This run uses the ASAP7 PDK with modified .lib files. The gates' delay, capacitance and power values were changed, so the results differ from those of the original ASAP7. The other PDK files (.lef, .gds, wire RC) are unchanged.

`config.mk`:
```
export PLATFORM = asap7
export DESIGN_NAME = middle_square_prng
export DESIGN_NICKNAME = d
export VERILOG_FILES = /design/src/rtl/middle_square_prng.sv
export SDC_FILE = /design/constraint.sdc
export NUM_CORES = 1
export LEC_CHECK = 0
export BC_NLDM_LIB_FILES = /design/modified/asap7sc7p5t_AO_RVT_FF_nldm_211120.lib /design/modified/asap7sc7p5t_INVBUF_RVT_FF_nldm_220122.lib /design/modified/asap7sc7p5t_OA_RVT_FF_nldm_211120.lib /design/modified/asap7sc7p5t_SIMPLE_RVT_FF_nldm_211120.lib /design/modified/asap7sc7p5t_SEQ_RVT_FF_nldm_220123.lib
export BUFFER_PORTS_ARGS = -buffer_cell BUFx2_ASAP7_75t_R
export CAP_MARGIN = 10
export CELL_PAD_IN_SITES_DETAIL_PLACEMENT = 1
export CELL_PAD_IN_SITES_GLOBAL_PLACEMENT = 1
export CORE_ASPECT_RATIO = 0.5
export CORE_MARGIN = 1
export CORE_UTILIZATION = 49
export CORNER = BC
export DETAILED_ROUTE_END_ITERATION = 10
export GPL_TIMING_DRIVEN = 0
export PLACE_DENSITY_LB_ADDON = 0.1
export SLEW_MARGIN = 20
export SYNTH_ARGS = -nofsm -noshare
export SYNTH_HDL_FRONTEND = slang
export SYNTH_SLANG_ARGS = --single-unit
```
`constraint.sdc`:
```
# times in ps, capacitances in fF
create_clock -name clk -period 992 [get_ports clk]
set_clock_uncertainty 5 [all_clocks]
set_input_delay 49.6 -clock clk [delete_from_list [all_inputs] [get_ports clk]]
set_output_delay 49.6 -clock clk [all_outputs]
set_load 3 [all_outputs]
```
`src/rtl/middle_square_prng.sv`:
```
// Registered middle-square generator with valid/ready output, seed load, saturating
// transfer counter and sticky degeneracy flag. Define MIDSQ_WEYL_EN to add a Weyl accumulator.
module middle_square_prng #(
    parameter int unsigned             WIDTH       = 32,
    parameter int unsigned             COUNT_WIDTH = 16,
    parameter logic [WIDTH-1:0]        WEYL_INC    = WIDTH'(32'hB5AD4ECB)
) (
    input  logic                   clk,
    input  logic                   reset,
    input  logic                   seedLoad,
    input  logic [WIDTH-1:0]       seed,
    input  logic                   randomReady,
    output logic                   randomValid,
    output logic [WIDTH-1:0]       generatedRandom,
    output logic [COUNT_WIDTH-1:0] randomCount,
    output logic                   degenerate
);

    localparam logic [1:0] IDLE    = 2'd0;
    localparam logic [1:0] COMPUTE = 2'd1;
    localparam logic [1:0] VALID   = 2'd2;

    logic [1:0]             state_q, state_d;
    logic [WIDTH-1:0]       s_q, s_d;
    logic [WIDTH-1:0]       out_q, out_d;
    logic                   valid_q, valid_d;
    logic [COUNT_WIDTH-1:0] cnt_q, cnt_d;
    logic                   degen_q, degen_d;

    logic [WIDTH/2-1:0]     mid;
    logic [WIDTH-1:0]       sq;
    logic [WIDTH-1:0]       next;
    logic                   step;

    assign mid = s_q[3*WIDTH/4-1 : WIDTH/4];
    assign sq  = WIDTH'(mid) * WIDTH'(mid);

`ifdef MIDSQ_WEYL_EN
    logic [WIDTH-1:0] w_q, w_d;
    logic [WIDTH-1:0] w_step;

    assign w_step = w_q + WEYL_INC;
    assign next   = sq + w_step;
`else
    logic unused_weyl_inc;

    assign unused_weyl_inc = ^WEYL_INC;
    assign next            = sq;
`endif

    always_comb begin
        state_d = state_q;
        s_d     = s_q;
        out_d   = out_q;
        valid_d = valid_q;
        cnt_d   = cnt_q;
        degen_d = degen_q;
        step    = 1'b0;
`ifdef MIDSQ_WEYL_EN
        w_d     = w_q;
`endif

        if (seedLoad) begin
            // Restart wins over any handshake this cycle: advance discarded, counter cleared.
            state_d = COMPUTE;
            s_d     = seed;
            valid_d = 1'b0;
            cnt_d   = '0;
            degen_d = 1'b0;
`ifdef MIDSQ_WEYL_EN
            w_d     = '0;
`endif
        end else begin
            case (state_q)
                IDLE: ;
                COMPUTE: begin
                    step    = 1'b1;
                    valid_d = 1'b1;
                    state_d = VALID;
                end
                VALID: begin
                    if (valid_q && randomReady) begin
                        step = 1'b1;
                        if (cnt_q != '1) begin
                            cnt_d = cnt_q + 1'b1;
                        end
                    end
                end
                default: state_d = IDLE;
            endcase
        end

        if (step) begin
            s_d     = next;
            out_d   = next;
            degen_d = degen_q | (mid == '0);
`ifdef MIDSQ_WEYL_EN
            w_d     = w_step;
`endif
        end
    end

    always_ff @(posedge clk) begin
        if (reset) begin
            state_q <= IDLE;
            s_q     <= '0;
            out_q   <= '0;
            valid_q <= 1'b0;
            cnt_q   <= '0;
            degen_q <= 1'b0;
`ifdef MIDSQ_WEYL_EN
            w_q     <= '0;
`endif
        end else begin
            state_q <= state_d;
            s_q     <= s_d;
            out_q   <= out_d;
            valid_q <= valid_d;
            cnt_q   <= cnt_d;
            degen_q <= degen_d;
`ifdef MIDSQ_WEYL_EN
            w_q     <= w_d;
`endif
        end
    end

    assign randomValid     = valid_q;
    assign generatedRandom = out_q;
    assign randomCount     = cnt_q;
    assign degenerate      = degen_q;

endmodule
```
`asap7_excerpts/config.mk`:
```
# From asap7/config.mk (excerpt)
# A value set with ?= is a default, which the design's own settings replace.
export DONT_USE_CELLS          = *x1p*_ASAP7* *xp*_ASAP7*
export DONT_USE_CELLS          += SDF* ICG*
export PLACE_DENSITY ?= 0.60
export MIN_ROUTING_LAYER       ?= M2
export MIN_CLK_ROUTING_LAYER   ?= M4
export MAX_ROUTING_LAYER       ?= M7
```
`asap7_excerpts/tech.lef`:
```
# From asap7/lef/asap7_tech_1x_201209.lef (excerpt)
LAYER M2
  TYPE ROUTING ;
  DIRECTION HORIZONTAL ;
  WIDTH 0.018 ;
  PITCH 0.045 0.036 ;
END M2
LAYER M3
  TYPE ROUTING ;
  DIRECTION VERTICAL ;
  PITCH 0.036 ;
  WIDTH 0.018 ;
END M3
LAYER M4
  TYPE ROUTING ;
  DIRECTION HORIZONTAL ;
  PITCH 0.048 ;
  WIDTH 0.024 ;
END M4
LAYER M5
  TYPE ROUTING ;
  DIRECTION VERTICAL ;
  PITCH 0.048 ;
  WIDTH 0.024 ;
END M5
LAYER M6
  TYPE ROUTING ;
  DIRECTION HORIZONTAL ;
  PITCH 0.064 ;
  WIDTH 0.032 ;
END M6
LAYER M7
  TYPE ROUTING ;
  DIRECTION VERTICAL ;
  PITCH 0.064 ;
  WIDTH 0.032 ;
  TYPE ROUTING ;
  DIRECTION VERTICAL ;
END M7
# From asap7/lef/asap7sc7p5t_28_R_1x_220121a.lef (excerpt)
SITE asap7sc7p5t
  CLASS CORE ;
  SIZE 0.054 BY 0.270 ;
END asap7sc7p5t
```
`asap7_excerpts/setRC.tcl`:
```
# From asap7/setRC.tcl (excerpt)
# Resistance in kohm and capacitance in fF, per um of wire. Final timing uses extracted values instead.
set_layer_rc -layer M2 -resistance 4.62311E-02 -capacitance 1.84542E-01
set_layer_rc -layer M3 -resistance 3.63251E-02 -capacitance 1.53955E-01
set_layer_rc -layer M4 -resistance 2.03083E-02 -capacitance 1.89434E-01
set_layer_rc -layer M5 -resistance 1.93005E-02 -capacitance 1.71593E-01
set_layer_rc -layer M6 -resistance 1.18619E-02 -capacitance 1.76146E-01
set_layer_rc -layer M7 -resistance 1.25311E-02 -capacitance 1.47030E-01
set_wire_rc -signal -resistance 3.23151E-02 -capacitance 1.73323E-01
set_wire_rc -clock -resistance 5.13971E-02 -capacitance 1.44549E-01
```
`asap7_excerpts/modified/cells.lib`:
```
/* Modified .lib (not the original ASAP7 values) */
/* An excerpt, not the whole library; the values are the modified ones that the flow read. It holds,
   for a selection of cell families, the type with the most total area after synthesis of run 1.
   Some cells of the worst setup path after layout of run 1 are included. Some of that path's arcs
   have their delay table, with only the index points near the path's slews and loads. Where several
   tables fit an arc's edges, the slowest sets its delay; tables that set no delay on this path are
   left out. Further tables are examples, with their first few index points only. All files have the
   units and conditions of the first. Other cells, attributes and tables are omitted. */
/* /design/modified/asap7sc7p5t_AO_RVT_FF_nldm_211120.lib (modified) */
library (asap7sc7p5t_AO_RVT_FF_nldm_211120) {
  delay_model : table_lookup;
  capacitive_load_unit (1,ff);
  leakage_power_unit : "1pW";
  time_unit : "1ps";
  voltage_unit : "1V";
  input_threshold_pct_fall : 50;
  input_threshold_pct_rise : 50;
  nom_voltage : 0.77;
  output_threshold_pct_fall : 50;
  output_threshold_pct_rise : 50;
  slew_lower_threshold_pct_fall : 10;
  slew_lower_threshold_pct_rise : 10;
  slew_upper_threshold_pct_fall : 90;
  slew_upper_threshold_pct_rise : 90;
  lu_table_template (delay_template_7x7_x1) {
    variable_1 : input_net_transition;
    variable_2 : total_output_net_capacitance;
  }
  cell (AO21x1_ASAP7_75t_R) {
    area : 0.08748;
    leakage_power () {
      value : 104.159;
    }
    pin (Y) {
      direction : output;
      function : "(A1 * A2) + (B)";
      max_capacitance : 46.08;
      timing () {
        related_pin : "B";
        timing_sense : positive_unate;
        timing_type : combinational;
        when : "(!A1 * A2)";
        cell_fall (delay_template_7x7_x1) {
          index_1 ("10, 20, 40, 80");
          index_2 ("1.44, 2.88, 5.76");
          values ( \
            "23.771, 28.6866, 37.6939", \
            "26.5144, 31.4596, 40.4712", \
            "30.8168, 35.8636, 44.9454", \
            "37.2208, 42.4356, 51.6997" \
          );
        }
      }
    }
    pin (A1) {
      direction : input;
      capacitance : 0.682009;
    }
    pin (A2) {
      direction : input;
      capacitance : 0.69759;
    }
    pin (B) {
      direction : input;
      capacitance : 0.697909;
    }
  }
}
/* /design/modified/asap7sc7p5t_INVBUF_RVT_FF_nldm_220122.lib (modified) */
library (asap7sc7p5t_INVBUF_RVT_FF_nldm_211120) {
  lu_table_template (delay_template_7x7_x1) {
    variable_1 : input_net_transition;
    variable_2 : total_output_net_capacitance;
  }
  cell (BUFx2_ASAP7_75t_R) {
    area : 0.0729;
    leakage_power () {
      value : 87.8484;
    }
    pin (Y) {
      direction : output;
      function : "A";
      max_capacitance : 92.16;
    }
    pin (A) {
      direction : input;
      capacitance : 0.496256;
    }
  }
  cell (BUFx3_ASAP7_75t_R) {
    area : 0.08748;
    pin (Y) {
      direction : output;
      function : "A";
      max_capacitance : 92.16;
      timing () {
        related_pin : "A";
        timing_sense : positive_unate;
        timing_type : combinational;
        cell_rise (delay_template_7x7_x1) {
          index_1 ("10, 20, 40");
          index_2 ("2.88, 5.76");
          values ( \
            "14.6298, 17.4878", \
            "17.3201, 20.1905", \
            "20.9172, 23.8199" \
          );
        }
      }
    }
    pin (A) {
      direction : input;
      capacitance : 0.596421;
    }
  }
  cell (INVx1_ASAP7_75t_R) {
    area : 0.04374;
    leakage_power () {
      value : 55.4475;
    }
    pin (Y) {
      direction : output;
      function : "!A";
      max_capacitance : 46.08;
      timing () {
        related_pin : "A";
        timing_sense : negative_unate;
        timing_type : combinational;
        cell_rise (delay_template_7x7_x1) {
          index_1 ("10, 20, 40, 80");
          index_2 ("0.72, 1.44, 2.88");
          values ( \
            "9.05991, 12.0182, 17.2458", \
            "11.9003, 15.8298, 22.0218", \
            "15.8682, 21.0791, 29.3738", \
            "21.328, 28.4826, 39.5396" \
          );
        }
      }
    }
    pin (A) {
      direction : input;
      capacitance : 0.656367;
    }
  }
}
/* /design/modified/asap7sc7p5t_OA_RVT_FF_nldm_211120.lib (modified) */
library (asap7sc7p5t_OA_RVT_FF_nldm_211120) {
  lu_table_template (delay_template_7x7_x1) {
    variable_1 : input_net_transition;
    variable_2 : total_output_net_capacitance;
  }
  cell (OA21x2_ASAP7_75t_R) {
    area : 0.10206;
    leakage_power () {
      value : 166.934;
    }
    pin (Y) {
      direction : output;
      function : "(A1 * B) + (A2 * B)";
      max_capacitance : 92.16;
      timing () {
        related_pin : "B";
        timing_sense : positive_unate;
        timing_type : combinational;
        when : "(A1 * !A2)";
        cell_fall (delay_template_7x7_x1) {
          index_1 ("10, 20");
          index_2 ("2.88, 5.76, 11.52");
          values ( \
            "26.2195, 32.2274, 43.3328", \
            "31.249, 37.2955, 48.4072" \
          );
        }
      }
    }
    pin (A1) {
      direction : input;
      capacitance : 0.717294;
    }
    pin (A2) {
      direction : input;
      capacitance : 0.752248;
    }
    pin (B) {
      direction : input;
      capacitance : 0.738132;
    }
  }
}
/* /design/modified/asap7sc7p5t_SIMPLE_RVT_FF_nldm_211120.lib (modified) */
library (asap7sc7p5t_SIMPLE_RVT_FF_nldm_250407) {
  lu_table_template (delay_template_7x7) {
    variable_1 : input_net_transition;
    variable_2 : total_output_net_capacitance;
  }
  power_lut_template (power_template_7x7) {
    variable_1 : input_transition_time;
    variable_2 : total_output_net_capacitance;
  }
  cell (AND2x2_ASAP7_75t_R) {
    area : 0.08748;
    cell_leakage_power : 92.3034;
    leakage_power () {
      value : 92.3034;
    }
    pin (Y) {
      direction : output;
      function : "(A * B)";
      max_capacitance : 92.16;
      timing () {
        related_pin : "A";
        timing_sense : positive_unate;
        timing_type : combinational;
        cell_rise (delay_template_7x7) {
          index_1 ("5, 10");
          index_2 ("1.44, 2.88");
          values ( \
            "15.2462, 17.8568", \
            "16.2638, 18.8719" \
          );
        }
      }
    }
    pin (A) {
      direction : input;
      capacitance : 0.684288;
    }
    pin (B) {
      direction : input;
      capacitance : 0.698183;
    }
  }
  cell (FAx1_ASAP7_75t_R) {
    area : 0.20412;
    cell_leakage_power : 149.793;
    leakage_power () {
      value : 149.793;
    }
    pin (CON) {
      direction : output;
      function : "(!A * !B) + (!A * !CI) + (!B * !CI)";
      max_capacitance : 46.08;
      internal_power () {
        related_pin : "CI";
        rise_power (power_template_7x7) {
          index_1 ("5, 10, 20");
          index_2 ("0.72, 1.44");
          values ( \
            "0.377743, 0.380345", \
            "0.372184, 0.376264", \
            "0.363437, 0.369388" \
          );
        }
      }
    }
    pin (SN) {
      direction : output;
      function : "(A * B * !CI) + (A * !B * CI) + (!A * B * CI) + (!A * !B * !CI)";
      max_capacitance : 46.08;
      timing () {
        related_pin : "CI";
        timing_sense : positive_unate;
        timing_type : combinational;
        when : "(!A * B)";
        cell_fall (delay_template_7x7) {
          index_1 ("10, 20");
          index_2 ("1.44, 2.88, 5.76");
          values ( \
            "47.8703, 71.3735, 117.895", \
            "51.7464, 75.3459, 121.95" \
          );
        }
      }
    }
    pin (A) {
      direction : input;
      capacitance : 1.79809;
    }
    pin (B) {
      direction : input;
      capacitance : 1.97294;
    }
    pin (CI) {
      direction : input;
      capacitance : 1.45314;
    }
  }
  cell (NAND2x1_ASAP7_75t_R) {
    area : 0.08748;
    cell_leakage_power : 123.409;
    leakage_power () {
      value : 123.409;
    }
    pin (Y) {
      direction : output;
      function : "(!A) + (!B)";
      max_capacitance : 46.08;
      timing () {
        related_pin : "A";
        timing_sense : negative_unate;
        timing_type : combinational;
        cell_rise (delay_template_7x7) {
          index_1 ("5, 10");
          index_2 ("0.72, 1.44, 2.88");
          values ( \
            "11.0896, 13.9528, 19.5185", \
            "13.4334, 16.3137, 21.9173" \
          );
        }
      }
    }
    pin (A) {
      direction : input;
      capacitance : 1.26241;
    }
    pin (B) {
      direction : input;
      capacitance : 1.26424;
    }
  }
  cell (NOR2x1_ASAP7_75t_R) {
    area : 0.08748;
    cell_leakage_power : 48.6253;
    leakage_power () {
      value : 48.6253;
    }
    pin (Y) {
      direction : output;
      function : "(!A * !B)";
      max_capacitance : 46.08;
      timing () {
        related_pin : "A";
        timing_sense : negative_unate;
        timing_type : combinational;
        cell_rise (delay_template_7x7) {
          index_1 ("5, 10, 20");
          index_2 ("0.72, 1.44");
          values ( \
            "8.51189, 10.8817", \
            "10.0408, 12.4863", \
            "12.0106, 14.9263" \
          );
        }
      }
    }
    pin (A) {
      direction : input;
      capacitance : 1.28554;
    }
    pin (B) {
      direction : input;
      capacitance : 1.30294;
    }
  }
  cell (OR2x2_ASAP7_75t_R) {
    area : 0.08748;
    pin (Y) {
      direction : output;
      function : "(A) + (B)";
      max_capacitance : 92.16;
      timing () {
        related_pin : "A";
        timing_sense : positive_unate;
        timing_type : combinational;
        cell_fall (delay_template_7x7) {
          index_1 ("40, 80");
          index_2 ("1.44, 2.88");
          values ( \
            "24.1853, 26.7994", \
            "29.2914, 32.0461" \
          );
        }
      }
    }
    pin (A) {
      direction : input;
      capacitance : 0.533931;
    }
    pin (B) {
      direction : input;
      capacitance : 0.531999;
    }
  }
  cell (OR3x1_ASAP7_75t_R) {
    area : 0.08748;
    cell_leakage_power : 110.666;
    leakage_power () {
      value : 110.666;
    }
    pin (Y) {
      direction : output;
      function : "(A) + (B) + (C)";
      max_capacitance : 46.08;
    }
    pin (A) {
      direction : input;
      capacitance : 0.607936;
    }
    pin (B) {
      direction : input;
      capacitance : 0.570264;
    }
    pin (C) {
      direction : input;
      capacitance : 0.601029;
    }
  }
  cell (TIELOx1_ASAP7_75t_R) {
    area : 0.04374;
    cell_leakage_power : 2.22372;
    leakage_power () {
      value : 2.22372;
    }
    pin (L) {
      direction : output;
      function : "0";
    }
  }
  cell (XNOR2x2_ASAP7_75t_R) {
    area : 0.16038;
    cell_leakage_power : 185.238;
    leakage_power () {
      value : 185.238;
    }
    pin (Y) {
      direction : output;
      function : "(A * B) + (!A * !B)";
      max_capacitance : 92.16;
      internal_power () {
        related_pin : "B";
        rise_power (power_template_7x7) {
          index_1 ("5, 10, 20");
          index_2 ("1.44, 2.88, 5.76");
          values ( \
            "1.24282, 1.26244, 1.27908", \
            "1.23095, 1.24939, 1.26705", \
            "1.22375, 1.24256, 1.26039" \
          );
        }
      }
    }
    pin (A) {
      direction : input;
      capacitance : 1.22293;
    }
    pin (B) {
      direction : input;
      capacitance : 1.1462;
    }
  }
  cell (XOR2x2_ASAP7_75t_R) {
    area : 0.16038;
    pin (Y) {
      direction : output;
      function : "(A * !B) + (!A * B)";
      max_capacitance : 92.16;
      timing () {
        related_pin : "A";
        timing_sense : non_unate;
        timing_type : combinational;
        cell_rise (delay_template_7x7) {
          index_1 ("20, 40, 80");
          index_2 ("1.44, 2.88");
          values ( \
            "45.4653, 49.81", \
            "51.7912, 56.1016", \
            "61.07, 65.3921" \
          );
        }
      }
    }
    pin (A) {
      direction : input;
      capacitance : 1.12528;
    }
    pin (B) {
      direction : input;
      capacitance : 1.22237;
    }
  }
}
/* /design/modified/asap7sc7p5t_SEQ_RVT_FF_nldm_220123.lib (modified) */
library (asap7sc7p5t_SEQ_RVT_FF_nldm_220123) {
  lu_table_template (delay_template_7x7) {
    variable_1 : input_net_transition;
    variable_2 : total_output_net_capacitance;
  }
  power_lut_template (passive_power_template_7x1) {
    variable_1 : input_transition_time;
  }
  cell (DFFHQNx1_ASAP7_75t_R) {
    area : 0.2916;
    leakage_power () {
      value : 122.065;
    }
    pin (QN) {
      direction : output;
      function : "IQN";
      max_capacitance : 46.08;
      timing () {
        related_pin : "CLK";
        timing_sense : non_unate;
        timing_type : rising_edge;
        cell_fall (delay_template_7x7) {
          index_1 ("5, 10, 20, 40");
          index_2 ("0.72, 1.44");
          values ( \
            "51.8758, 57.6203", \
            "54.3311, 60.0805", \
            "58.7022, 64.4533", \
            "65.0331, 70.7664" \
          );
        }
      }
    }
    pin (CLK) {
      direction : input;
      capacitance : 0.636852;
      internal_power () {
        when : "(!D * !QN)";
        fall_power (passive_power_template_7x1) {
          index_1 ("5, 10, 20");
          values ( \
            "0.875926, 0.868855, 0.862562" \
          );
        }
      }
    }
    pin (D) {
      direction : input;
      capacitance : 0.758047;
    }
    ff (IQN,IQNN) {
      clocked_on : "CLK";
      next_state : "!D";
    }
  }
}
```
# results with the modified .lib
# Word-level counts from Yosys, hierarchy flattened
# Index checks and enable logic that the tools add are counted.
# totals
ff_bits	76
in_bits	36
output_inout_bits	50
elab_cells	30
# classes
addsub	1
multipliers	1
eq_ne	4
muxes	9
bitwise_logic	1
n_reduce_logical	7
# ops
cell	count
$mux W24	2
$mul A16 B16 Y32	1
$add A16 B1 Y16 const B	1
$logic_not A16 Y1	1
$ne A16 B16 Y1 const B	1
$mux W1	5
$pmux W2 S2	1
$reduce_or A2 Y1	2
$reduce_and A3 Y1	1
$eq A2 B1 Y1 const B	1
$eq A2 B2 Y1 const B	1
$logic_not A2 Y1	1
$ne A2 B1 Y1 const B	1
$pmux W1 S2	1
$reduce_bool A2 Y1	1
$logic_and A1 B1 Y1	1
$or A1 B1 Y1	1

# Longest topological paths before layout
# Gate-level depths: netlist of run 1.
# depth
depth_word	5
ltp_mapped	27
ltp_nobuf	25

# Least setup slack after synthesis of run 1
# No wires, ideal clock.
# synth_timing
path_type	flip-flop to flip-flop
start	register s_q[20]
end	register out_q[30], in the netlist generatedRandom[30]
arrival_ps	898.1
slack_ps	70.1
stages_incl_launch_ff	26
n_path_buf	1
synth_period_minus_slack_ps	921.9
cell_sequence	DFFHQNx1 -> BUFx2 -> INVx1 -> OA211x2 -> NOR2x1 -> XNOR2x2 -> FAx1 -> INVx1 -> FAx1 -> INVx1 -> FAx1 -> INVx1 -> FAx1 -> INVx1 -> FAx1 -> XOR2x2 -> NAND2x1 -> AO21x1 -> AO21x1 -> NAND2x1 -> AOI221x1 -> MAJx2 -> MAJx2 -> OR3x1 -> OA211x2 -> AOI211x1
# synth_via
elab_chain_cells	1
# synth_rtl
element	line_no	rtl
start, declared	24	logic [WIDTH-1:0] s_q, s_d;
start signal, assigned	106	s_q <= '0;
start signal, assigned	116	s_q <= s_d;
$mul A16 B16 Y32	36	assign sq = WIDTH'(mid) * WIDTH'(mid);
end signal, assigned	117	out_q <= out_d;
end, declared	25	logic [WIDTH-1:0] out_q, out_d;
# Every way passes these cells.
# A chain may end at the register's enable or synchronous reset.

# Worst setup path in the final report of run 1
# layout_timing
start	register s_q[15]
end	register s_q[15]
# layout_via
elab_chain_cells	2
# layout_rtl
element	line_no	rtl
$mul A16 B16 Y32	36	
$mux W24	93	if (step) begin
# Every way passes these cells.

# Use of the excerpt's cells after synthesis of run 1
# synth_cell_usage
cell_type	count	total_area_um2
FAx1	109	22.249
DFFHQNx1	67	19.537
XNOR2x2	114	18.283
NOR2x1	127	11.110
INVx1	251	10.979
XOR2x2	52	8.340
AO21x1	71	6.211
BUFx2	65	4.738
AND2x2	53	4.636
OA21x2	42	4.287
OR3x1	42	3.674
OR2x2	39	3.412
NAND2x1	37	3.237
BUFx3	1	0.087
TIELOx1	1	0.044
types not in the excerpt (24)	221	27.235
all cells	1292	148.060

# Slew, load and delay along the final worst setup path of run 1
# Extracted parasitics: loads include the wires, and delays are computed at the effective capacitance, not at the whole load.
# layout_launch
path_type	flip-flop to flip-flop
launch_clk_at_ps	39.1
# layout_arcs
cell_type	arc	edges	wire_delay_in_ps	input_slew_ps	fanout	load_cap_fF	arc_delay_ps
DFFHQNx1	CLK->QN	rise->fall	0.0	12.3	1	0.57	54.1
BUFx2	A->Y	fall->fall	0.0	18.7	3	3.84	20.9
BUFx2	A->Y	fall->fall	0.3	13.4	10	16.43	31.8
BUFx2	A->Y	fall->fall	7.0	51.4	10	15.18	39.7
OR2x2	A->Y	fall->fall	5.8	47.6	1	2.15	26.4
FAx1	B->CON	fall->rise	0.2	11.3	3	4.40	46.7
FAx1	CON->SN	rise->fall	0.0	84.4	3	2.82	40.5
INVx1	A->Y	fall->rise	0.3	76.8	2	2.60	36.6
XNOR2x2	A->Y	rise->fall	0.2	45.5	1	1.51	53.1
FAx1	CI->SN	fall->fall	0.1	15.4	2	2.64	69.2
XOR2x2	A->Y	fall->rise	0.2	72.2	1	2.36	61.9
FAx1	B->CON	rise->fall	0.3	21.0	1	0.81	22.2
INVx1	A->Y	fall->rise	0.1	27.8	1	2.05	20.8
FAx1	B->CON	rise->fall	0.1	26.3	4	3.17	37.1
FAx1	CON->SN	fall->rise	0.0	52.3	1	0.73	23.8
BUFx3	A->Y	rise->rise	0.1	35.8	4	4.09	21.2
XNOR2x2	B->Y	rise->fall	0.7	12.5	2	1.78	44.3
AO21x1	B->Y	fall->fall	0.1	17.5	2	2.43	29.1
AO21x1	B->Y	fall->fall	0.1	22.2	2	1.44	27.0
OA21x2	A2->Y	fall->fall	0.1	16.7	2	2.48	35.4
OA21x2	B->Y	fall->fall	0.2	17.6	2	3.78	31.6
OAI22x1	B2->Y	fall->rise	0.8	23.9	4	5.07	41.8
XNOR2x2	B->Y	rise->fall	0.5	65.1	2	2.87	57.7
OA211x2	A2->Y	fall->fall	0.6	22.1	1	0.81	41.8
OA21x2	A2->Y	fall->fall	0.1	15.4	1	0.79	30.3
# layout_capture
arrival_ps	1001.6
required_ps	1025.9
slack_ps	24.3

# results with the modified .lib
==> results of run 1 <==
[worst max-delay path by stage]
stage	startpoint	end	slack [ps]
floorplan	s_q[20]$_SDFFE_PP0P_	generatedRandom[30]$_SDFFE_PP0P_	70
global placement	s_q[20]$_SDFFE_PP0P_	generatedRandom[29]$_SDFFE_PP0P_	-31
detailed placement	s_q[20]$_SDFFE_PP0P_	generatedRandom[29]$_SDFFE_PP0P_	-40
CTS	s_q[21]$_SDFFE_PP0P_	generatedRandom[30]$_SDFFE_PP0P_	1
global route	s_q[22]$_SDFFE_PP0P_	generatedRandom[30]$_SDFFE_PP0P_	-4
finish	s_q[15]$_SDFFE_PP0P_	s_q[15]$_SDFFE_PP0P_	24
[worst register-to-register path, delay by kind of cell, from the launching register on]
kind | cells | stage delay [ps]
buf+inv | 6 | 179
xor+xnor | 4 | 218
fa+ha+maj | 4 | 240
flops | 1 | 54
simple gates | 1 | 32
compound gates | 7 | 239
[routing by layer]
layer / vias up / wire (um) / share of wire, % / GRT usage (%)
M5: 0 / 52 / 1.4 / 1.35
M2: 6533 / 1510 / 40 / 30.6
M3: 604 / 1790 / 48 / 23.9
M7: - / 0 / 0 / 0
M1: 4037 / - / - / -
M4: 72 / 384 / 10 / 1.62
M6: 0 / 0 / 0 / 0
[report_power, final]
part / leakage [nW] / switching [mW] / internal, mW
logic: 127 / 0.392 / 0.290
clock network: 1.97 / 0.0460 / 0.0327
registers: 8.89 / 0.00328 / 0.135
total: 138 / 0.441 / 0.458
[cell usage in the layout, fill, tap and decap left out, drive strengths merged, types with 13 or more instances in the layout]
master and count:
AND2 53, AND3 27, AO21 71, AOI21 13, BUF 164, DFFHQN 67, FA 109, INV 259
MAJ 59, NAND2 37, NOR2 127, OA21 42, OA211 36, OR2 39, OR3 42, XNOR2 117
XOR2 52
[synth_stat cells]
master	n	area, um^2
AND2x2	53	4.64
AND3x1	27	2.36
AND4x1	11	1.12
AND5x1	3	0.350
AO21x1	71	6.21
AO221x1	7	1.02
AO22x1	3	0.394
AO32x1	6	0.700
AOI211x1	4	0.700
AOI21x1	13	1.52
AOI221x1	4	0.816
AOI22x1	3	0.437
BUFx2	65	4.74
BUFx3	1	0.0875
BUFx6f	1	0.146
DFFHQNx1	67	19.5
FAx1	109	22.2
INVx1	251	11.0
INVx4	1	0.0875
MAJx2	59	7.74
NAND2x1	37	3.24
NAND3x1	1	0.160
NOR2x1	127	11.1
NOR3x1	4	0.642
OA211x2	36	4.20
OA21x2	42	4.29
OA22x2	2	0.292
OA31x2	2	0.437
OA33x2	4	0.583
OAI21x1	12	1.40
OAI22x1	1	0.146
OR2x2	39	3.41
OR3x1	42	3.67
OR4x1	12	1.22
OR5x1	2	0.233
TIELOx1	1	0.0437
XNOR2x1	3	0.525
XNOR2x2	114	18.3
XOR2x2	52	8.34
[metrics by stage]
stage               area (um^2)  TNS, ps  hold WS (ps)  std cells
floorplan                   148        0          52.4       1292
global placement            156    -79.9          57.9       1450
detailed placement          156     -113          57.3       1450
CTS                         158        0          23.8       1474
global route                160    -4.29          24.0       1486
finish                      160        0          24.1       1486
[timing repair]
item                                    CTS  global route
endpoints found under the setup margin    4             9
hold buffers                              0             0
resized for setup                         1            10
hold endpoints to repair                  0             0
pin swaps                                 6            10
setup buffers                             8            12
[layout make-up]
cell class                      instances  area (um^2)
Buffer                                 67         5.04
Clock buffer                            9         1.57
Clock inverter                          7        0.510
Fill cell                            2239          138
Inverter                              252         11.1
Multi-Input combinational cell        905          112
Sequential cell                        67         19.6
Tap cell                               90         2.62
Tie cell                                1       0.0437
Timing Repair Buffer                   88         6.71
[cells by family after synthesis]
group / Yosys count
AOI/OAI and AO/OA: 210
xor gates and xnor gates: 169
adders and majority gates: 168
buffers and inverters: 319
DFF: 67
other: 1
and+or+nand+nor: 358
[registers in the layout, summed over array words and instances, names as in the netlist]
register         count
degenerate           1
randomCount         16
s_q                 16
generatedRandom     31
state_q              2
randomValid          1
==> reports/metrics.yaml, run 1 <==
die:
  rows: 45
  die_w_um: 26.6
  core_area_um2: 298
  die_y_um: 14.3
  die_area_um2: 380
  initial_core_util_pct: 49.7
  design.portCount: 86
sta:
  post-route-period-util_pct: 97.5
  max_slew_margin_pct: 61.2
  fmax_mhz: 1030
  rsz0062_at_grt: "true"
  min_period_ps: 968
  hold_viol: 0
  drv_slew: 0
  worst_slack_ps: 24.3
  tightest_slew_ps: 124
  setup_violations: 0
clock_tree:
  clockRootBuffer: "BUFx8"
  cts_made_buffers: 9
  cts_buffer_depth: 2
  h-tree-depth: 3
  insertion_delay_ps: 40
  cts_sinks: 67
  path_clk_slew_ps: 14
  cts_tree: "done"
worst_setup_path:
  cp_cell_sequence: "BUFx2 > BUFx2 > BUFx2 > OR2x2 > FAx1 > INVx1 > XNOR2x2 > FAx1 > XOR2x2 > FAx1 > INVx1 > FAx1 > BUFx3 > XNOR2x2 > AO21x1 > AO21x1 > OA21x2 > OA21x2 > OAI22x1 > XNOR2x2 > OA211x2 > OA21x2"
  endpoint_kind: "register"
  critical-path-max-stage-delay_ps: 87
  regToRegSetupSlack_ps: 24
  cp_max_fo: 10
  start_kind: "register"
  reg2reg_depth: 22
  cp_common_cell: "FAx1"
  worst_r2r_endpoint: "s_q[15]$_SDFFE_PP0P_"
  cp_slowest_cell: "FAx1"
  critPathBufInv: 6
  worstSetupPathType: "register to register"
  cp.required_ps: 1026
  worstReg2RegStart: "s_q[15]$_SDFFE_PP0P_"
  path_delay_family: "adder cells"
  critical_path_depth: 22
  cp.arrival_ps: 1002
logic_synthesis:
  synth_adder_area_share_pct: 20.3
  ys_ff_latch: 67
  synth_cells: 1292
  seq_area_frac_synth_pct: 13.2
  synth_compound_area_share_pct: 15.6
  synth_xor_area_share_pct: 18.3
  syn_avg_cell_area_um2: 0.115
  netlist_area_um2: 148
  synth_comb_area_leader: "simple AND/OR/NAND/NOR gates"
  yosys.area_share.simple_pct: 21.7
  syn-num-nets: 1437
  synth_cell_types: 39
  ys_warn_count: 1
global_route:
  grt_pass1_vias: 10668
  globalRouteOverflowTotal: 0
  grt_max_degree: 12
  grt_pass1_wl_um: 5730
  grt_use_total_pct: 11.9
detailed_routing:
  dr.pass1.iters: 4
  ant_nets: 0
  num_vias: 11246
  wirelength_um: 3740
  viasPerCell: 7.57
  drt_iter0_markers: 262
  wl_per_cell_um: 2.52
  drcViolationCount: 0
pwr:
  power_leakage_nw: 138
  peakVddDrop_mv: 1.81
  p_total_mw: 0.899
  cellPowerDensity_nw_per_um2: 5630
finish:
  syn_to_final_growth_pct: 7.85
  drive_gt1_share_pct: 41.5
  utilization_pct: 53.6
  num-nets-final: 1536
  diodes: 0
hold_path:
  worst_hold_startpoint: "seed[18]"
  min_delay_worst_endpoint: "s_q[18]$_SDFFE_PP0P_"
  hp-class: "input pin to register"
  whs_path_depth: 3
place:
  place_hpwl_um: 3100
  place_ws_ps: -39.6
  place_congestion: 0.594
  numPortBuffers: 68
run:
  cap_violations: 0
run_status:
  status: "completed"
No activity file was read; power rests on OpenSTA's default activity.
==> run 2: changes to the inputs <==
- RECOVER_POWER: unset -> 100
# results with the modified .lib
==> reports/metrics.yaml, run 2 (same netlist as run 1, synthesis figures left out) <==
worst_setup_path:
  worstReg2RegStart: "s_q[15]$_SDFFE_PP0P_"
  start_kind: "register"
  cp.required_ps: 1026
  startpoint: "s_q[15]$_SDFFE_PP0P_"
  cp_max_fo: 10
  worstSetupEndpoint: "s_q[15]$_SDFFE_PP0P_"
  cp.arrival_ps: 1004
  endpoint_kind: "register"
  worst_r2r_endpoint: "s_q[15]$_SDFFE_PP0P_"
  regToRegSetupSlack_ps: 22
  reg2reg_depth: 22
  worstSetupPathType: "register to register"
place:
  place_congestion: 0.594
  numPortBuffers: 68
  place_ws_ps: -39.6
  place_hpwl_um: 3100
sta:
  hold_viol: 0
  worst_slack_ps: 21.9
  tightest_slew_ps: 124
  drv_slew: 0
  rsz0062_at_grt: "true"
  fmax_mhz: 1030
  max_slew_margin_pct: 61.2
  setup_violations: 0
  post-route-period-util_pct: 97.8
  min_period_ps: 970
global_route:
  grt_pass1_wl_um: 5730
  gr-max-usage-layer: "M2"
  grt_pass1_vias: 10668
  globalRouteOverflowTotal: 0
  use_m4_pct: 1.62
  use_m2_pct: 30.6
  grt_use_total_pct: 11.9
  grt_max_degree: 12
  use_m3_pct: 23.9
hold_path:
  whs_path_depth: 3
  worst_hold_startpoint: "seed[18]"
  hp-class: "input pin to register"
die:
  initial_core_util_pct: 49.7
  core_area_um2: 298
  design.portCount: 86
  die_y_um: 14.3
  rows: 45
  die_w_um: 26.6
  die_area_um2: 380
finish:
  final_common_cell: "INVx1"
  fillers: 2239
  largest_reg_flops: 31
  syn_to_final_growth_pct: 7.84
  num-nets-final: 1536
  layout_common_cells: "INVx1 (248), BUFx2 (129), NOR2x1 (126), XNOR2x2 (114), FAx1 (109)"
  drive_gt1_share_pct: 41.5
  diodes: 0
pwr:
  peakVddDrop_mv: 1.81
  cellPowerDensity_nw_per_um2: 5630
  p_total_mw: 0.899
  power_leakage_nw: 138
clock_tree:
  cts_buffer_depth: 2
  cts_sinks: 67
  cts_tree: "done"
  clockRootBuffer: "BUFx8"
  cts_made_buffers: 9
  path_clk_slew_ps: 14
  insertion_delay_ps: 40
  h-tree-depth: 3
run_status:
  status: "completed"
detailed_routing:
  viasPerCell: 7.57
  m4_length_um: 384
  dr_wl_m3_um: 1790
  dr.pass1.iters: 4
  drt_iter0_markers: 262
  ant_nets: 0
  drcViolationCount: 0
  wirelength_um: 3740
  m2_length_um: 1510
  num_vias: 11246
  wl_per_cell_um: 2.52
run:
  cap_violations: 0
## run 2: metrics by stage
stage          utilization [%]  setup TNS, ps  hold WS [ps]  cells  cell area (um^2)
2_1_floorplan                -              0          52.4   1292               148
3_3_place_gp              52.3          -79.9          57.9   1450               156
3_5_place_dp              52.3           -113          57.3   1450               156
4_1_cts                   53.2              0          23.8   1474               158
5_1_grt                   53.6          -7.06          24.0   1486               160
6_report                  53.6              0          24.1   1486               160
## run 2: report_power, final
part,switching [mW],internal (mW)
combinational,0.392,0.290
clock,0.0460,0.0327
sequential,0.00328,0.135
## run 2: timing repair
action | in CTS | in global routing
resized for setup | 1 | 10
hold endpoints to repair | 0 | 0
pin swaps | 6 | 10
setup buffers | 8 | 12
hold buffers | 0 | 0
endpoints found under the setup margin | 4 | 9
## run 2: worst max-delay path, stage by stage, from the launching register on
cell,delay (ps)
DFFHQNx1,54
BUFx2,21
BUFx2,32
BUFx2,40
OR2x2,26
FAx1,87
INVx1,37
XNOR2x2,53
FAx1,69
XOR2x2,62
FAx1,22
INVx1,21
FAx1,60
BUFx2,23
XNOR2x2,45
AO21x1,29
AO21x1,27
OA21x2,35
OA21x2,32
OAI22x1,42
XNOR2x2,58
OA211x2,42
OA21x2,30
## run 2: cell type report
type	count	area [um^2]	share of cell area [%]
Multi-Input combinational cell	905	112	70.5
Sequential cell	67	19.6	12.2
Inverter	252	11.1	6.97
Timing Repair Buffer	88	6.69	4.19
Buffer	67	5.04	3.16
Tap cell	90	2.62	1.64
Clock buffer	9	1.57	0.986
Clock inverter	7	0.510	0.320
Tie cell	1	0.0437	0.0274
## run 2: how the worst min path moves through the flow
stage / endpoint
global route: s_q[18]$_SDFFE_PP0P_
floorplan: generatedRandom[18]$_SDFFE_PP0P_
detailed placement: generatedRandom[21]$_SDFFE_PP0P_
CTS: s_q[22]$_SDFFE_PP0P_
global placement: generatedRandom[27]$_SDFFE_PP0P_
finish: s_q[18]$_SDFFE_PP0P_
## run 2: metal layers
| metal | part of all wire [%] | up-vias |
|---|---|---|
| M1 | - | 4037 |
| M2 | 40 | 6533 |
| M3 | 48 | 604 |
| M4 | 10 | 72 |
| M5 | 1.4 | 0 |
| M6 | 0 | 0 |
| M7 | 0 | - |
==> run 3: changes to the inputs <==
- MAX_ROUTING_LAYER: unset -> M5
- clock period: 992 -> 1110 ps (I/O delays scaled with it)
# results with the modified .lib
==> reports/metrics.yaml, run 3 (same netlist as run 1, synthesis figures left out) <==
finish:
  num-nets-final: 1516
  syn_to_final_growth_pct: 6.53
  layout_common_cells: "INVx1 (251), BUFx2 (133), NOR2x1 (127), XNOR2x2 (114), FAx1 (109)"
  final_common_cell: "INVx1"
  drive_gt1_share_pct: 40.3
  largest_reg_flops: 31
  utilization_pct: 53.0
  diodes: 0
  fin_cells: 1466
clock_tree:
  h-tree-depth: 3
  path_clk_slew_ps: 12
  cts_resized: 0
  cts_buffer_depth: 2
  insertion_delay_ps: 40
  clockRootBuffer: "BUFx8"
  cts_tree: "done"
  cts_made_buffers: 9
  postCtsSetupBuffers: 0
  hold_buffers: 0
  cts_sinks: 67
detailed_routing:
  drt_iter0_markers: 272
  viasPerCell: 7.58
  dr_wl_m3_um: 1780
  dr.pass1.iters: 4
  m2_length_um: 1550
  wirelength_um: 3710
  ant_nets: 0
  m4_length_um: 333
  wl_per_cell_um: 2.53
  drcViolationCount: 0
  num_vias: 11116
die:
  initial_core_util_pct: 49.7
  design.portCount: 86
  die_area_um2: 380
  rows: 45
  core_area_um2: 298
  die_w_um: 26.6
  die_y_um: 14.3
place:
  place_congestion: 0.660
  numPortBuffers: 68
  dp_cells: 1450
  place_hpwl_um: 3100
worst_setup_path:
  worst_r2r_endpoint: "generatedRandom[30]$_SDFFE_PP0P_"
  reg2reg_depth: 25
  worstReg2RegStart: "s_q[20]$_SDFFE_PP0P_"
  cp.arrival_ps: 1059
  path_delay_family: "adder cells"
  worstSetupPathType: "register to register"
  start_kind: "register"
  critical-path-max-stage-delay_ps: 84
  cp.required_ps: 1125
  critPathBufInv: 6
  endpoint_kind: "register"
  cp_slowest_cell: "FAx1"
  regToRegSetupSlack_ps: 66
  cp_max_fo: 10
sta:
  hold_viol: 0
  rsz0062_at_grt: "false"
  max_slew_margin_pct: 59.6
  timing.hold.ws_ps: 30.3
  setup_violations: 0
  min_period_ps: 1044
  fin_tns_setup_ps: 0
  post-route-period-util_pct: 94.1
  fmax_mhz: 958
  drv_slew: 0
  tightest_slew_ps: 129
pwr:
  peakVddDrop_mv: 1.69
  p_total_mw: 0.771
  power_leakage_nw: 136
  cellPowerDensity_nw_per_um2: 4890
global_route:
  grt_max_degree: 12
  gr-max-usage-layer: "M2"
  use_m3_pct: 23.9
  globalRouteOverflowTotal: 0
  use_m2_pct: 30.6
  grt_use_total_pct: 15.4
  grt_pass1_vias: 10605
  grt_pass1_wl_um: 5730
  use_m4_pct: 1.57
hold_path:
  whs_path_depth: 3
  min_delay_worst_endpoint: "s_q[22]$_SDFFE_PP0P_"
  hp-class: "input pin to register"
  worst_hold_startpoint: "seed[22]"
run:
  cap_violations: 0
run_status:
  status: "completed"
==> run 3: worst max path at each step <==
stage                    startpoint                          endpoint  depth (start not counted)  slack (ps)
6_report       s_q[20]$_SDFFE_PP0P_  generatedRandom[30]$_SDFFE_PP0P_                         25          66
2_1_floorplan  s_q[20]$_SDFFE_PP0P_  generatedRandom[30]$_SDFFE_PP0P_                         25         188
3_3_place_gp   s_q[20]$_SDFFE_PP0P_  generatedRandom[29]$_SDFFE_PP0P_                         24          86
3_5_place_dp   s_q[20]$_SDFFE_PP0P_  generatedRandom[29]$_SDFFE_PP0P_                         24          78
4_1_cts        s_q[20]$_SDFFE_PP0P_  generatedRandom[30]$_SDFFE_PP0P_                         25          70
5_1_grt        s_q[20]$_SDFFE_PP0P_  generatedRandom[30]$_SDFFE_PP0P_                         25          36
==> run 3: worst register-to-register path, stage by stage (launching register included) <==
cell and delay [ps]:
DFFHQNx1 79, BUFx2 38, INVx1 47, OA211x2 79
NOR2x1 32, XNOR2x2 59, FAx1 41, INVx1 21
FAx1 46, INVx1 20, FAx1 50, INVx1 24
FAx1 43, INVx1 19, FAx1 84, XOR2x2 75
NAND2x1 17, AO21x1 25, AO21x1 22, NAND2x1 26
AOI221x1 24, MAJx2 32, MAJx2 32, OR3x1 23
OA211x2 44, AOI211x1 17
==> run 3: power breakdown <==
part	internal, mW	total [mW]	switching, mW
logic	0.235	0.577	0.342
registers	0.121	0.124	0.00290
clock network	0.0292	0.0703	0.0410
==> run 3: final cells by class <==
cell class | instances | area (um^2)
clock buffers | 9 | 1.57
flip-flops and latches | 67 | 19.5
well taps | 90 | 2.62
tie cells | 1 | 0.0437
plain buffers | 67 | 4.97
multi-input cells | 905 | 112
fillers | 2215 | 140
repair buffers | 68 | 4.96
clock inverters | 7 | 0.510
inverters | 252 | 11.1
==> run 3: through the flow <==
step | area, um^2 | setup slack (ps)
after floorplan | 148 | 188
after global placement | 156 | 86.4
after detailed placement | 156 | 78.3
after CTS | 158 | 70.4
after global routing | 158 | 35.6
final | 158 | 65.9
==> run 3: per-layer routing <==
| metal | vias up | share of wire, % |
|---|---|---|
| M4 | 67 | 9.0 |
| M6 | 0 | 0 |
| M2 | 6499 | 42 |
| M7 | - | 0 |
| M3 | 553 | 48 |
| M5 | 0 | 1.3 |
| M1 | 3997 | - |
